$ cat src/rtl/mixer_lo_sequencer_if.sv
// Configuration handshake between the control plane and the LO sequencer.
// The control plane drives the request as master; the sequencer answers with cfg_ready.
interface mixer_lo_sequencer_if #(
   parameter int unsigned PHASE_W = 16
);
   logic               cfg_valid;
   logic               cfg_ready;
   logic               cfg_enable;
   logic [PHASE_W-1:0] cfg_step;
   logic [PHASE_W-1:0] cfg_phase;

   modport master (
      output cfg_valid, cfg_enable, cfg_step, cfg_phase,
      input  cfg_ready
   );

   modport slave (
      input  cfg_valid, cfg_enable, cfg_step, cfg_phase,
      output cfg_ready
   );
endinterface

$ cat src/rtl/mixer_lo_sequencer.sv
// Tri-level quadrature LO sequencer: an NCO decoded into {+1, 0, -1} I/Q codes for the mixer.
// Retunes and stops requested while running are deferred to the next phase wrap.
module mixer_lo_sequencer #(
   parameter int unsigned PHASE_W = 16
) (
   input  logic                         clock,
   input  logic                         reset,
   input  logic                         sample_en_i,
   mixer_lo_sequencer_if.slave          cfg,
   output logic [1:0]                   lo_i_o,
   output logic [1:0]                   lo_q_o,
   output logic                         wrap_o,
   output logic                         running_o
);

   typedef enum logic [1:0] {StIdle, StRun, StPend} state_e;

   state_e             state_q;
   logic [PHASE_W-1:0] acc_q;
   logic [PHASE_W-1:0] step_q;
   logic [PHASE_W-1:0] pend_step_q;
   logic               pend_en_q;
   logic [1:0]         lo_i_q;
   logic [1:0]         lo_q_q;
   logic               wrap_q;
   logic               running_q;

   logic [PHASE_W:0]   sum;
   logic               carry;
   logic               pend_fire;

   // Codes: 01 = +1, 10 = -1, 00 = 0, selected by the top three phase bits.
   function automatic logic [1:0] cos_code(input logic [PHASE_W-1:0] phase);
      logic [2:0] oct;
      oct = phase[PHASE_W-1 -: 3];
      case (oct)
         3'd7, 3'd0: cos_code = 2'b01;
         3'd3, 3'd4: cos_code = 2'b10;
         default:    cos_code = 2'b00;
      endcase
   endfunction

   function automatic logic [1:0] sin_code(input logic [PHASE_W-1:0] phase);
      logic [2:0] oct;
      oct = phase[PHASE_W-1 -: 3];
      case (oct)
         3'd1, 3'd2: sin_code = 2'b01;
         3'd5, 3'd6: sin_code = 2'b10;
         default:    sin_code = 2'b00;
      endcase
   endfunction

   always_comb begin
      sum       = {1'b0, acc_q} + {1'b0, step_q};
      carry     = sum[PHASE_W];
      // A zero step never wraps, so the pending config must not wait for one.
      pend_fire = carry || (step_q == '0);
      cfg.cfg_ready = (state_q != StPend);
   end

   always_ff @(posedge clock) begin
      if (reset) begin
         state_q     <= StIdle;
         acc_q       <= '0;
         step_q      <= '0;
         pend_step_q <= '0;
         pend_en_q   <= 1'b0;
         lo_i_q      <= 2'b00;
         lo_q_q      <= 2'b00;
         wrap_q      <= 1'b0;
         running_q   <= 1'b0;
      end else begin
         wrap_q <= 1'b0;
         unique case (state_q)
            StIdle: begin
               if (cfg.cfg_valid && cfg.cfg_enable) begin
                  acc_q     <= cfg.cfg_phase;
                  step_q    <= cfg.cfg_step;
                  lo_i_q    <= cos_code(cfg.cfg_phase);
                  lo_q_q    <= sin_code(cfg.cfg_phase);
                  running_q <= 1'b1;
                  state_q   <= StRun;
               end
            end
            StRun: begin
               if (sample_en_i) begin
                  acc_q  <= sum[PHASE_W-1:0];
                  lo_i_q <= cos_code(sum[PHASE_W-1:0]);
                  lo_q_q <= sin_code(sum[PHASE_W-1:0]);
                  wrap_q <= carry;
               end
               if (cfg.cfg_valid) begin
                  pend_step_q <= cfg.cfg_step;
                  pend_en_q   <= cfg.cfg_enable;
                  state_q     <= StPend;
               end
            end
            StPend: begin
               if (sample_en_i) begin
                  acc_q  <= sum[PHASE_W-1:0];
                  lo_i_q <= cos_code(sum[PHASE_W-1:0]);
                  lo_q_q <= sin_code(sum[PHASE_W-1:0]);
                  wrap_q <= carry;
                  if (pend_fire) begin
                     if (pend_en_q) begin
                        step_q  <= pend_step_q;
                        state_q <= StRun;
                     end else begin
                        lo_i_q    <= 2'b00;
                        lo_q_q    <= 2'b00;
                        running_q <= 1'b0;
                        state_q   <= StIdle;
                     end
                  end
               end
            end
            default: state_q <= StIdle;
         endcase
      end
   end

   assign lo_i_o    = lo_i_q;
   assign lo_q_o    = lo_q_q;
   assign wrap_o    = wrap_q;
   assign running_o = running_q;

endmodule

$ cat src/flat_wrapper.sv
// flat-port wrapper written by rule: the top's interface ports become plain ports
module mixer_lo_sequencer_flat 
#(
   parameter int unsigned PHASE_W = 16
)
  (clock, reset, sample_en_i, lo_i_o, lo_q_o, wrap_o, running_o, cfg_cfg_valid, cfg_cfg_enable, cfg_cfg_step, cfg_cfg_phase, cfg_cfg_ready);
  mixer_lo_sequencer_if #(.PHASE_W(PHASE_W)) cfg_i ();
  input  logic clock;
  input  logic reset;
  input  logic sample_en_i;
  output logic [1:0] lo_i_o;
  output logic [1:0] lo_q_o;
  output logic wrap_o;
  output logic running_o;
  input wire logic [$bits(cfg_i.cfg_valid)-1:0] cfg_cfg_valid;
  input wire logic [$bits(cfg_i.cfg_enable)-1:0] cfg_cfg_enable;
  input wire logic [$bits(cfg_i.cfg_step)-1:0] cfg_cfg_step;
  input wire logic [$bits(cfg_i.cfg_phase)-1:0] cfg_cfg_phase;
  output wire logic [$bits(cfg_i.cfg_ready)-1:0] cfg_cfg_ready;
  assign cfg_i.cfg_valid = cfg_cfg_valid;
  assign cfg_i.cfg_enable = cfg_cfg_enable;
  assign cfg_i.cfg_step = cfg_cfg_step;
  assign cfg_i.cfg_phase = cfg_cfg_phase;
  assign cfg_cfg_ready = cfg_i.cfg_ready;
  mixer_lo_sequencer #(.PHASE_W(PHASE_W)) u_core (.clock(clock), .reset(reset), .sample_en_i(sample_en_i), .cfg(cfg_i), .lo_i_o(lo_i_o), .lo_q_o(lo_q_o), .wrap_o(wrap_o), .running_o(running_o));
endmodule
$ cat config.mk
export PLATFORM = asap7
export DESIGN_NAME = mixer_lo_sequencer_flat
export DESIGN_NICKNAME = d
export VERILOG_FILES = /design/src/rtl/mixer_lo_sequencer_if.sv /design/src/rtl/mixer_lo_sequencer.sv /design/src/flat_wrapper.sv
export SDC_FILE = /design/constraint.sdc
export NUM_CORES = 1
export LEC_CHECK = 0
export ABC_AREA = 1
export BUFFER_PORTS_ARGS = -buffer_cell BUFx2_ASAP7_75t_R
export CORE_MARGIN = 1
export CORE_UTILIZATION = 61
export CORNER = TC
export CTS_BUF_LIST = BUFx8_ASAP7_75t_R BUFx16f_ASAP7_75t_R
export DETAILED_ROUTE_END_ITERATION = 7
export GPL_TIMING_DRIVEN = 1
export HOLD_SLACK_MARGIN = 2.0
export PLACE_DENSITY = 0.89
export REMOVE_ABC_BUFFERS = 1
export SYNTH_ARGS = -nofsm -noshare
export SYNTH_HDL_FRONTEND = slang
export SYNTH_SLANG_ARGS = --single-unit
$ cat constraint.sdc
# times in ps, capacitances in fF
create_clock -name clock -period 360 [get_ports clock]
set_input_delay 72 -clock clock [delete_from_list [all_inputs] [get_ports clock]]
set_output_delay 72 -clock clock [all_outputs]
set_load 5 [all_outputs]
# ---- Word level (Yosys, flattened, before mapping)
# Cells that the tools add are included.
dict set report op_classes {
  mux 35
  n_eq_ne 25
  n_reduce_logical 25
  bitwise_logic 2
  shift 0
  div_mod_pow 0
  add_sub_neg 1
  n_mul 0
  magnitude_cmp 0
}
# operator count
set ops {}
lappend ops {{2-to-1 mux 16 bit} 6}
lappend ops {{case mux 16 bit (2 select lines)} 2}
lappend ops {{2-to-1 mux 2 bit} 14}
lappend ops {{== test 3 bit, second input constant} 8}
lappend ops {{case mux 2 bit (3 select lines)} 3}
lappend ops {{OR reduction 2 bit} 9}
lappend ops {{adder 16 x 16 -> 17 bit} 1}
lappend ops {{logical NOT 16 bit} 1}
lappend ops {{case mux 2 bit (2 select lines)} 4}
lappend ops {{== test 3 x 2 -> 1 bit, second input constant} 4}
lappend ops {{!= test 2 bit, second input constant} 5}
lappend ops {{AND reduction 5 bit} 2}
lappend ops {{!= test 2 x 1 -> 1 bit, second input constant} 4}
lappend ops {{AND reduction 4 bit} 2}
lappend ops {{== test 3 x 1 -> 1 bit, second input constant} 2}
lappend ops {{logical NOT 3 bit} 2}
lappend ops {{2-to-1 mux 1 bit} 5}
lappend ops {{nonzero test 2 bit} 2}
lappend ops {{AND reduction 3 bit} 1}
lappend ops {{nonzero test 3 bit} 1}
lappend ops {{OR reduction 3 bit} 1}
lappend ops {{== test 2 x 1 -> 1 bit, second input constant} 1}
lappend ops {{== test 2 bit, second input constant} 1}
lappend ops {{logical NOT 2 bit} 1}
lappend ops {{other kinds (5)} 6}
dict set report totals {
  latchBits 0
  input_bits 37
  mem_bits_rw 0
  regBits 57
  mem_bits_ro 0
  n_memories 0
  wordCells 97
  output_inout_bits 7
}

# ---- Logic depth before layout (Yosys ltp)
# Gate-level depths: netlist (run 1).
dict set report depth {
  ltp_word 8
  mapped_depth 13
  depth_no_buf 12
}

# ---- Worst setup path after synthesis (run 1)
# Ideal clock, no wire load.
dict set report synth_path {
  kind {reg2reg}
  startpoint {reg u_core.step_q[0]}
  endpoint {reg u_core.step_q[15]}
  path_stages_with_launch 11
  setup_slack_ps 22.6
  synth_period_minus_slack_ps 337.4
  n_path_buf 1
  arrival_time_ps 319.9
  path_cell_list {DFFHQNx1 -> NOR2x1 -> FAx1 -> OA21x2 -> OAI21x1 -> AOI21x1 -> AOI21x1 -> INVx3 -> BUFx6f -> AOI21x1 -> OA21x2}
}
dict set report synth_between {
  elab_chain_len 4
  word_cells_on_any_way 5
  cone_classes {add/sub (1); eq/ne (1); reduce/logical (3)}
}
# element line_no
set synth_lines {}
lappend synth_lines {{start: declaration} mixer_lo_sequencer.sv:20} ;# logic [PHASE_W-1:0] step_q;
lappend synth_lines {{start signal: assignment} mixer_lo_sequencer.sv:78} ;# step_q <= cfg.cfg_step;
lappend synth_lines {{start signal: assignment} mixer_lo_sequencer.sv:106} ;# step_q <= pend_step_q;
lappend synth_lines {{adder 16 x 16 -> 17 bit or logical NOT 16 bit (tied branches)} {mixer_lo_sequencer.sv:54, mixer_lo_sequencer.sv:57}}
lappend synth_lines {{logical OR 1 bit *} mixer_lo_sequencer.sv:57} ;# pend_fire = carry || (step_q == '0);
lappend synth_lines {{!= test 2 x 1 -> 1 bit (no line) *} n/a}
lappend synth_lines {{AND reduction 5 bit (no line) *} n/a}
# Mark *: on every way between the ends. The rest lies on a longest branch, timed or not.
# A chain may end at the register's enable or synchronous reset.

# ---- Final worst setup path (run 1)
dict set report layout_path {
  startpoint {reg u_core.step_q[4]}
  endpoint {reg u_core.step_q[5]}
}
# Same word-level chain as after synthesis.

==> results of run 1 <==
[final cells by class]
cell class                      count  area, um^2
Multi-Input combinational cell    380        40.6
Fill cell                         511        31.6
Sequential cell                    57        16.6
Timing Repair Buffer               64        5.00
Inverter                           53        2.42
Clock buffer                       12        2.25
Tap cell                           74        2.16
Clock inverter                      4       0.277
[through the flow]
step                utilization [%]  area [um^2]
floorplan                         -         59.6
global placement               66.1         66.7
detailed placement             66.1         66.7
CTS                            68.6         69.2
global route                   68.7         69.3
finish                         68.7         69.3
[cell usage after synthesis]
master	number
FAx1	1
AO221x1	2
XOR2x2	22
AND3x1	2
NAND2x2	5
XNOR2x2	7
XNOR2x1	3
NAND2x1	63
INVx1	48
BUFx12f	2
AOI221x1	2
XOR2x1	1
INVx2	4
OAI22x1	1
OA21x2	30
INVx3	1
OA211x2	22
BUFx6f	4
NAND3x1	2
MAJx2	2
OR3x1	3
DFFHQNx1	57
AND4x1	4
AND2x2	13
NOR2x2	3
BUFx4f	2
AOI21x1	52
AOI22x1	1
NOR3x1	2
AO21x1	50
AO21x2	1
OAI21x1	26
BUFx2	15
NOR2x1	60
BUFx3	9
[per-layer routing]
layer	track usage, %	share of wire [%]	vias up
M1	-	-	1801
M2	21.2	37	2335
M3	20.0	50	214
M4	3.01	9.5	35
M5	3.53	3.7	0
M6	0	0	0
M7	0	0	-
[cell usage in the layout (no fill, tap or decap), drive strengths merged]
cell    count
NAND3       2
AND2       13
OA21       30
AO221       2
MAJ         2
OAI22       1
AOI221      2
AOI21      52
INV        57
AND4        4
NOR3        2
AO21       51
FA          1
BUF        76
XNOR2      10
DFFHQN     57
XOR2       23
NOR2       63
AND3        2
AOI22       1
OAI21      26
NAND2      68
OA211      22
OR3         3
[final timing paths]
path / start / to / cells past startpoint
worst min register to register: u_core.running_o / u_core.running_o / 3
worst max register to register: u_core.step_q[4] / u_core.step_q[5] / 10
worst max-delay path: u_core.step_q[4] / u_core.step_q[5] / 10
worst min-delay path: cfg_cfg_phase[11] / u_core.acc_q[11] / 3
[cells by family after synthesis]
kind of cell,share of synthesized area [%]
and+or+nand+nor,23.2
xor gates and xnor gates,8.52
buffers and inverters,8.96
AOI/OAI and AO/OA,32.1
DFF,26.5
adders and majority gates,0.743
[sequential cells by signal (all words and copies together), names as in the netlist]
register	cells
u_core.acc_q	16
u_core.lo_i_o	2
u_core.lo_q_o	2
u_core.pend_en_q	1
u_core.pend_step_q	16
u_core.running_o	1
u_core.state_q	2
u_core.step_q	16
u_core.wrap_o	1
[power by group through the flow]
stage          clock (uW)  combinational (uW)  sequential [uW]
3_3_place_gp            0                 838              399
3_5_place_dp            0                 851              401
4_1_cts               205                 853              396
2_1_floorplan           0                 721              402
5_1_grt               212                 895              402
6_report              205                 855              396
[critical path, stage by stage (launching register included)]
cell and delay [ps]:
DFFHQNx1 73, XOR2x2 51, NAND2x2 17, INVx2 15
NAND2x1 11, OAI21x1 24, AOI21x1 21, AOI21x1 29
INVx4 36, AOI21x1 20, OA21x2 25
[what timing repair did]
action	CTS	global route
resized for setup	0	4
setup endpoints to repair	0	13
hold buffers	0	0
==> metrics.cfg, run 1 <==
[status]
status=finished clean

[pwr]
seq_power_share_pct=27.2
swShare_pct=44.0
power.leakage_uw=0.0586
vdd.ir_drop.worst_uv=9690
fin_total_pwr_uw=1460
p_comb_share_pct=58.7
power_per_cell_area_nw_per_um2=21000
p_switching_uw=640
clockPowerShare_pct=14.0
intPower_uw=816

[final_layout]
antennaDiodeCount=0
syn_to_final_growth_pct=10.3
layout-drive-gt1-share_pct=33.3
fin_nets=603
fin_cells=644

[sta]
period_share_pct=95.8
period_minus_slack_ps=345
finClkSkew_ps=3.66
setup_viol=0
max_freq_ghz=2.90
worst_pin_slew_ps=158
final_max_slew_viol_count=0
holdWs_ps=41.6
finalHoldViolCount=0
rsz0062_at_grt=false
fin_ws_ps=15.0
max_slew_margin_pct=50.7
setup-tns-final_ps=0

[clock_tree]
numCtsBuffers=9
htree_num_levels=3
clk_latency_ps=54
cts_tree=built
clockRootBuffer=BUFx8
post_cts.repair.setup_buffers=0
clkTransAtPathRegs_ps=15
cts_max_path_buffers=2
clock-sinks=57

[synth]
synth_area_leader_cell=DFFHQNx1
seq_area_frac_synth_pct=26.5
yosysWarnings=1
synth_seq_cells=57
syn_avg_cell_area_um2=0.120
synthTopCellsByArea=DFFHQNx1, AOI21x1, NAND2x1, NOR2x1, AO21x1
yosysTopAreaCellShare_pct=26.5
syn_inst=522
syn_area_um2=62.8
post_synth_num_cell_types=35

[floorplan]
boundaryPins=44
die_h_um=12.1
design.die.area_um2=148
core-area_um2=101
core.rowCount=37
die_w_um=12.1
start_util_pct=62.3

[detailed_routing]
via_count=4385
wl_m2_um=411
drc_errors=0
routedWlPerCell_um=1.74
routed_wl_mm=1.12
vias_per_cell=6.81
m3_length_um=561
drt-initial-drc-count=37
m4_length_um=107
ant_nets=0
first_pass_iters=4

[worst_setup_path]
cp_max_fo=30
critPathRequiredTime_ps=401
critical_path_class=flip-flop to flip-flop
setup.worst_path.end_class=flip-flop
cp-start-kind=flip-flop
crit_arrival_ps=386
reg2reg_slack_ps=15

[place]
pre_cts_ws_ps=9.76
gp_congestion=0.573
placed_cells=628
dpl.hpwl_um=892
portBuffers=43

[grt]
grt_max_degree=34
grt_use_total_pct=9.80
grt_pass1_vias=4268
gr-total-overflow=0
grt_first_pass_wirelength_mm=1.89

[flow_run]
max_cap_violations=0

[hold_path]
worstHoldPathType=primary input to flip-flop

No activity file was read; power rests on OpenSTA's default activity.
==> run 2, diff against run 1 <==
- CELL_PAD_IN_SITES_DETAIL_PLACEMENT: not set -> 1
- CELL_PAD_IN_SITES_GLOBAL_PLACEMENT: not set -> 1
- CORE_UTILIZATION: 61 -> 48
- GPL_TIMING_DRIVEN: 1 -> 0
==> metrics.cfg, run 2 (same netlist as run 1, synthesis figures left out) <==
[worst_setup_path]
path_cells=NOR2x1, FAx1, OA21x2, OAI21x1, AOI21x1, AOI21x1, BUFx6f, INVx5, AOI21x1, OA21x2
crit_arrival_ps=387
critical_path_class=flip-flop to flip-flop
critical_path_buf_inv_count=2
setup.worst_path.end_class=flip-flop
cp-start-kind=flip-flop
critical_path.top_delay_family=compound AO/OA/AOI/OAI gates
critPathRequiredTime_ps=401
critPathMostFrequentCell=AOI21x1
slowest_delay_ps=71
cpMaxStageDelayCell=DFFHQNx2
cp_max_fo=8

[final_layout]
layout-drive-gt1-share_pct=35.6
final_cell_mix=NAND2x1, NOR2x1, AOI21x1
reg_top3=u_core.acc_q: 16 flops, u_core.pend_step_q: 16 flops, u_core.step_q: 16 flops
fin_nets=605
fin_util_pct=54.2
mostFrequentLayoutCell=NAND2x1
syn_to_final_growth_pct=11.5
antennaDiodeCount=0
fin_cells=655

[pwr]
clockPowerShare_pct=12.8
swShare_pct=44.3
intPower_uw=821
seq_power_share_pct=27.7
power.leakage_uw=0.0598
p_switching_uw=654
vdd.ir_drop.worst_uv=6620
power_per_cell_area_nw_per_um2=21100
p_comb_share_pct=59.5

[hold_path]
worstHoldPathType=primary input to flip-flop

[clock_tree]
cts_max_path_buffers=2
holdBufCountCts=0
cts_tree=built
clockRootBuffer=BUFx8
clock-sinks=57
htree_num_levels=3
clkTransAtPathRegs_ps=14
numCtsBuffers=9
clk_latency_ps=53

[floorplan]
die_w_um=13.4
die_h_um=13.4
design.die.area_um2=181
boundaryPins=44
start_util_pct=48.6
core.rowCount=42
core-area_um2=129

[sta]
setup_viol=0
finalHoldViolCount=0
period_share_pct=96.0
final_max_slew_viol_count=0
holdWs_ps=44.1
period_minus_slack_ps=346
max_freq_ghz=2.89
max_slew_margin_pct=14.5
finClkSkew_ps=2.75
rsz0062_at_grt=false
worst_pin_slew_ps=274

[place]
dpl.hpwl_um=926
placed_cells=617
gp_congestion=0.551
portBuffers=43

[detailed_routing]
first_pass_iters=4
ant_nets=0
vias_per_cell=6.78
wl_m2_um=495
m4_length_um=73
routed_wl_mm=1.26
via_count=4438
m3_length_um=653
drc_errors=0
routedWlPerCell_um=1.93
drt-initial-drc-count=57

[grt]
grt_max_degree=34
grt_pass1_vias=4468
gr-total-overflow=0
grt_use_total_pct=9.13
grt_first_pass_wirelength_mm=2.09

[flow_run]
max_cap_violations=0

[status]
status=finished clean

[run 2: changes by cell type in the layout (fill, tap and decap cells not counted), moves of 2 or more]
cell,change
INVx1,-2
BUFx3,-2
DFFHQNx2,+9
BUFx6f,+2
INVx3,+3
AND2x2,-2
DFFHQNx1,-9
[run 2: metal layers]
metal / global-route usage, % / share of wire (%) / vias up
M7: 0 / 0 / -
M6: 0 / 0 / 0
M5: 3.11 / 3.2 / 0
M4: 2.82 / 5.8 / 39
M3: 19.6 / 52 / 148
M2: 18.8 / 39 / 2447
M1: - / - / 1804
[run 2: tightest hold or removal path, cell delays in order]
cell and delay, ps:
BUFx2 16, AOI21x1 12, AOI21x1 11
[run 2: what timing repair did]
item                                    4_1_cts  5_1_grt
pin swaps                                     3        4
setup buffers                                 5       15
resized for setup                            19        8
endpoints found under the setup margin       40       21
cloned                                        3        0
[run 2: final cells by class]
| class | instances | area [um^2] |
|---|---|---|
| clock buffer | 12 | 2.10 |
| clock inverter | 3 | 0.190 |
| fill | 933 | 59.2 |
| inverter | 53 | 2.58 |
| multi-input combinational | 380 | 40.8 |
| sequential | 57 | 16.8 |
| tap | 84 | 2.45 |
| timing repair buffer | 63 | 5.00 |
| timing repair inverter | 3 | 0.190 |
[run 2: power by group through the flow]
stage	Clock [uW]	Sequential, uW	Combinational, uW
2_1_floorplan	0	402	721
3_3_place_gp	0	412	796
3_5_place_dp	0	416	811
4_1_cts	191	412	849
5_1_grt	198	416	921
6_report	189	409	877
[run 2: per-stage QoR]
stage	power (uW)	TNS [ps]	worst slack, ps	instance area (um^2)
after CTS	1450	0	2.02	68.5
after global placement	1210	-3533	-141	65.2
after floorplan	1120	-1541	-71.3	59.6
final	1470	0	14.5	70.0
after global routing	1540	0	1.33	70.0
after detailed placement	1230	-3797	-147	65.2
[run 2: path summary, 6_finish.rpt]
check,startpoint,end,slack (ps),depth (start not counted)
hold / removal,cfg_cfg_phase[11],u_core.acc_q[11],44,3
setup reg to reg,u_core.step_q[0],u_core.step_q[7],14,10
hold reg to reg,u_core.running_o,u_core.running_o,63,3
setup / recovery,u_core.step_q[0],u_core.step_q[7],14,10
==> run 3, diff against run 2 <==
- REMOVE_ABC_BUFFERS: 1 -> not set
==> metrics.cfg, run 3 (same netlist as run 1, synthesis figures left out) <==
[clock_tree]
clkTransAtPathRegs_ps=14
numCtsBuffers=9
htree_num_levels=3
clk_latency_ps=53
cts_tree=built
cts_max_path_buffers=2
clockRootBuffer=BUFx8
clock-sinks=57

[sta]
setup-tns-final_ps=0
period_share_pct=97.1
worst_pin_slew_ps=69.6
max_slew_margin_pct=78.2
final_max_slew_viol_count=0
holdWs_ps=42.7
setup_viol=0
finClkSkew_ps=3.74
period_minus_slack_ps=349
max_freq_ghz=2.86
finalHoldViolCount=0

[final_layout]
layout-drive-gt1-share_pct=36.7
fin_nets=627
reg_top3=u_core.acc_q: 16 flops, u_core.pend_step_q: 16 flops, u_core.step_q: 16 flops
antennaDiodeCount=0
mostFrequentLayoutCell=NAND2x1
syn_to_final_growth_pct=14.2
fin_area_um2=71.7
final_cell_mix=NAND2x1, NOR2x1, BUFx2

[worst_setup_path]
reg2reg_to=u_core.step_q[8]
cp-start-kind=flip-flop
critical_path_class=flip-flop to flip-flop
cp_max_fo=10
critPathRequiredTime_ps=401
cpMaxStageDelayCell=DFFHQNx2
slowest_delay_ps=72
critical_path.top_delay_family=compound AO/OA/AOI/OAI gates
cp_num_cells=10
path_cells=XOR2x2, NAND2x2, OA21x2, OAI21x1, AOI21x1, AOI21x1, INVx3, BUFx12f, AOI21x1, OA21x2
critical_path_buf_inv_count=2
critPathLaunch=u_core.step_q[3]
crit_arrival_ps=390
critPathCapture=u_core.step_q[8]
critPathMostFrequentCell=AOI21x1
worstReg2RegStart=u_core.step_q[3]
reg2reg_depth=10
reg2reg_slack_ps=11
setup.worst_path.end_class=flip-flop

[place]
gp_congestion=0.571
place_area_um2=68.3
dpl.hpwl_mm=1.06
portBuffers=42

[floorplan]
boundaryPins=44
die_h_um=13.4
start_util_pct=48.6
design.die.area_um2=181
die_w_um=13.4
core-area_um2=129
core.rowCount=42

[detailed_routing]
routedWlPerCell_um=1.94
via_count=4520
drt-initial-drc-count=35
ant_nets=0
routed_wl_mm=1.32
drc_errors=0
vias_per_cell=6.67
first_pass_iters=4

[grt]
grt_first_pass_wirelength_mm=2.13
gr-total-overflow=0
grt_use_total_pct=9.32
grt_pass1_vias=4554
grt_max_degree=11

[pwr]
fin_total_pwr_uw=1490
power.leakage_uw=0.0621
power_per_cell_area_nw_per_um2=20800
vdd.ir_drop.worst_uv=6650

[hold_path]
worstHoldPathType=primary input to flip-flop

[status]
status=finished clean

[flow_run]
max_cap_violations=0

[synth]
syn-num-nets=560

==> run 3: cell types whose count changed in the layout (fill, tap and decap cells not counted), moves of 2 or more <==
| cell | delta |
|---|---|
| BUFx2 | +14 |
| BUFx3 | +5 |
| INVx1 | +4 |
| DFFHQNx1 | +3 |
| DFFHQNx2 | -3 |
| AND2x2 | +2 |
| BUFx12f | +2 |
| BUFx4f | +2 |
| BUFx6f | +2 |
| BUFx8 | -2 |
| INVx3 | -2 |
| INVx5 | -2 |
==> run 3: final cells by class <==
type,instances,area [um^2]
buffer,32,3.22
clock buffer,10,1.75
clock inverter,6,0.321
fill,969,57.5
inverter,53,2.41
multi-input combinational,380,40.6
sequential,57,16.7
tap,84,2.45
timing repair buffer,56,4.29
==> run 3: worst min path at each step <==
stage	from	endpoint	slack, ps	depth (start not counted)
CTS	cfg_cfg_phase[11]	u_core.acc_q[11]	44	3
global placement	u_core.running_o	u_core.running_o	63	3
global route	cfg_cfg_phase[11]	u_core.acc_q[11]	41	3
detailed placement	u_core.running_o	u_core.running_o	64	3
finish	cfg_cfg_phase[11]	u_core.acc_q[11]	43	3
floorplan	u_core.lo_q_o[1]	u_core.lo_q_o[1]	64	2
==> run 3: metrics by stage <==
stage	util [%]	std cells	worst slack (ps)
global placement	52.9	648	-16.4
global route	55.5	678	-0.309
detailed placement	52.9	648	-20.9
floorplan	-	522	22.6
CTS	54.6	666	1.05
finish	55.5	678	10.5
==> run 3: per-layer routing <==
metal | global-route usage, % | vias to the layer above | routed length, um
M1 | - | 1850 | -
M2 | 19.7 | 2499 | 518
M3 | 20.3 | 140 | 700
M4 | 2.24 | 31 | 61
M5 | 2.71 | 0 | 34
M6 | 0 | 0 | 0
M7 | 0 | - | 0
==> run 3: power breakdown <==
group / leakage (uW) / internal (uW) / total [uW] / switching (uW)
Sequential: 0.0131 / 313 / 383 / 70.2
Clock: 0.00264 / 97.5 / 171 / 73.4
Combinational: 0.0463 / 423 / 936 / 513
==> run 3: what timing repair did <==
item | in CTS | in global routing
setup buffers | 2 | 12
pin swaps | 1 | 3
resized for setup | 0 | 7
hold buffers | 0 | 0
endpoints found under the setup margin | 16 | 15
==> run 3: worst min-delay path: stages <==
cell	delay, ps
BUFx2	16
AOI21x1	12
AOI21x1	10
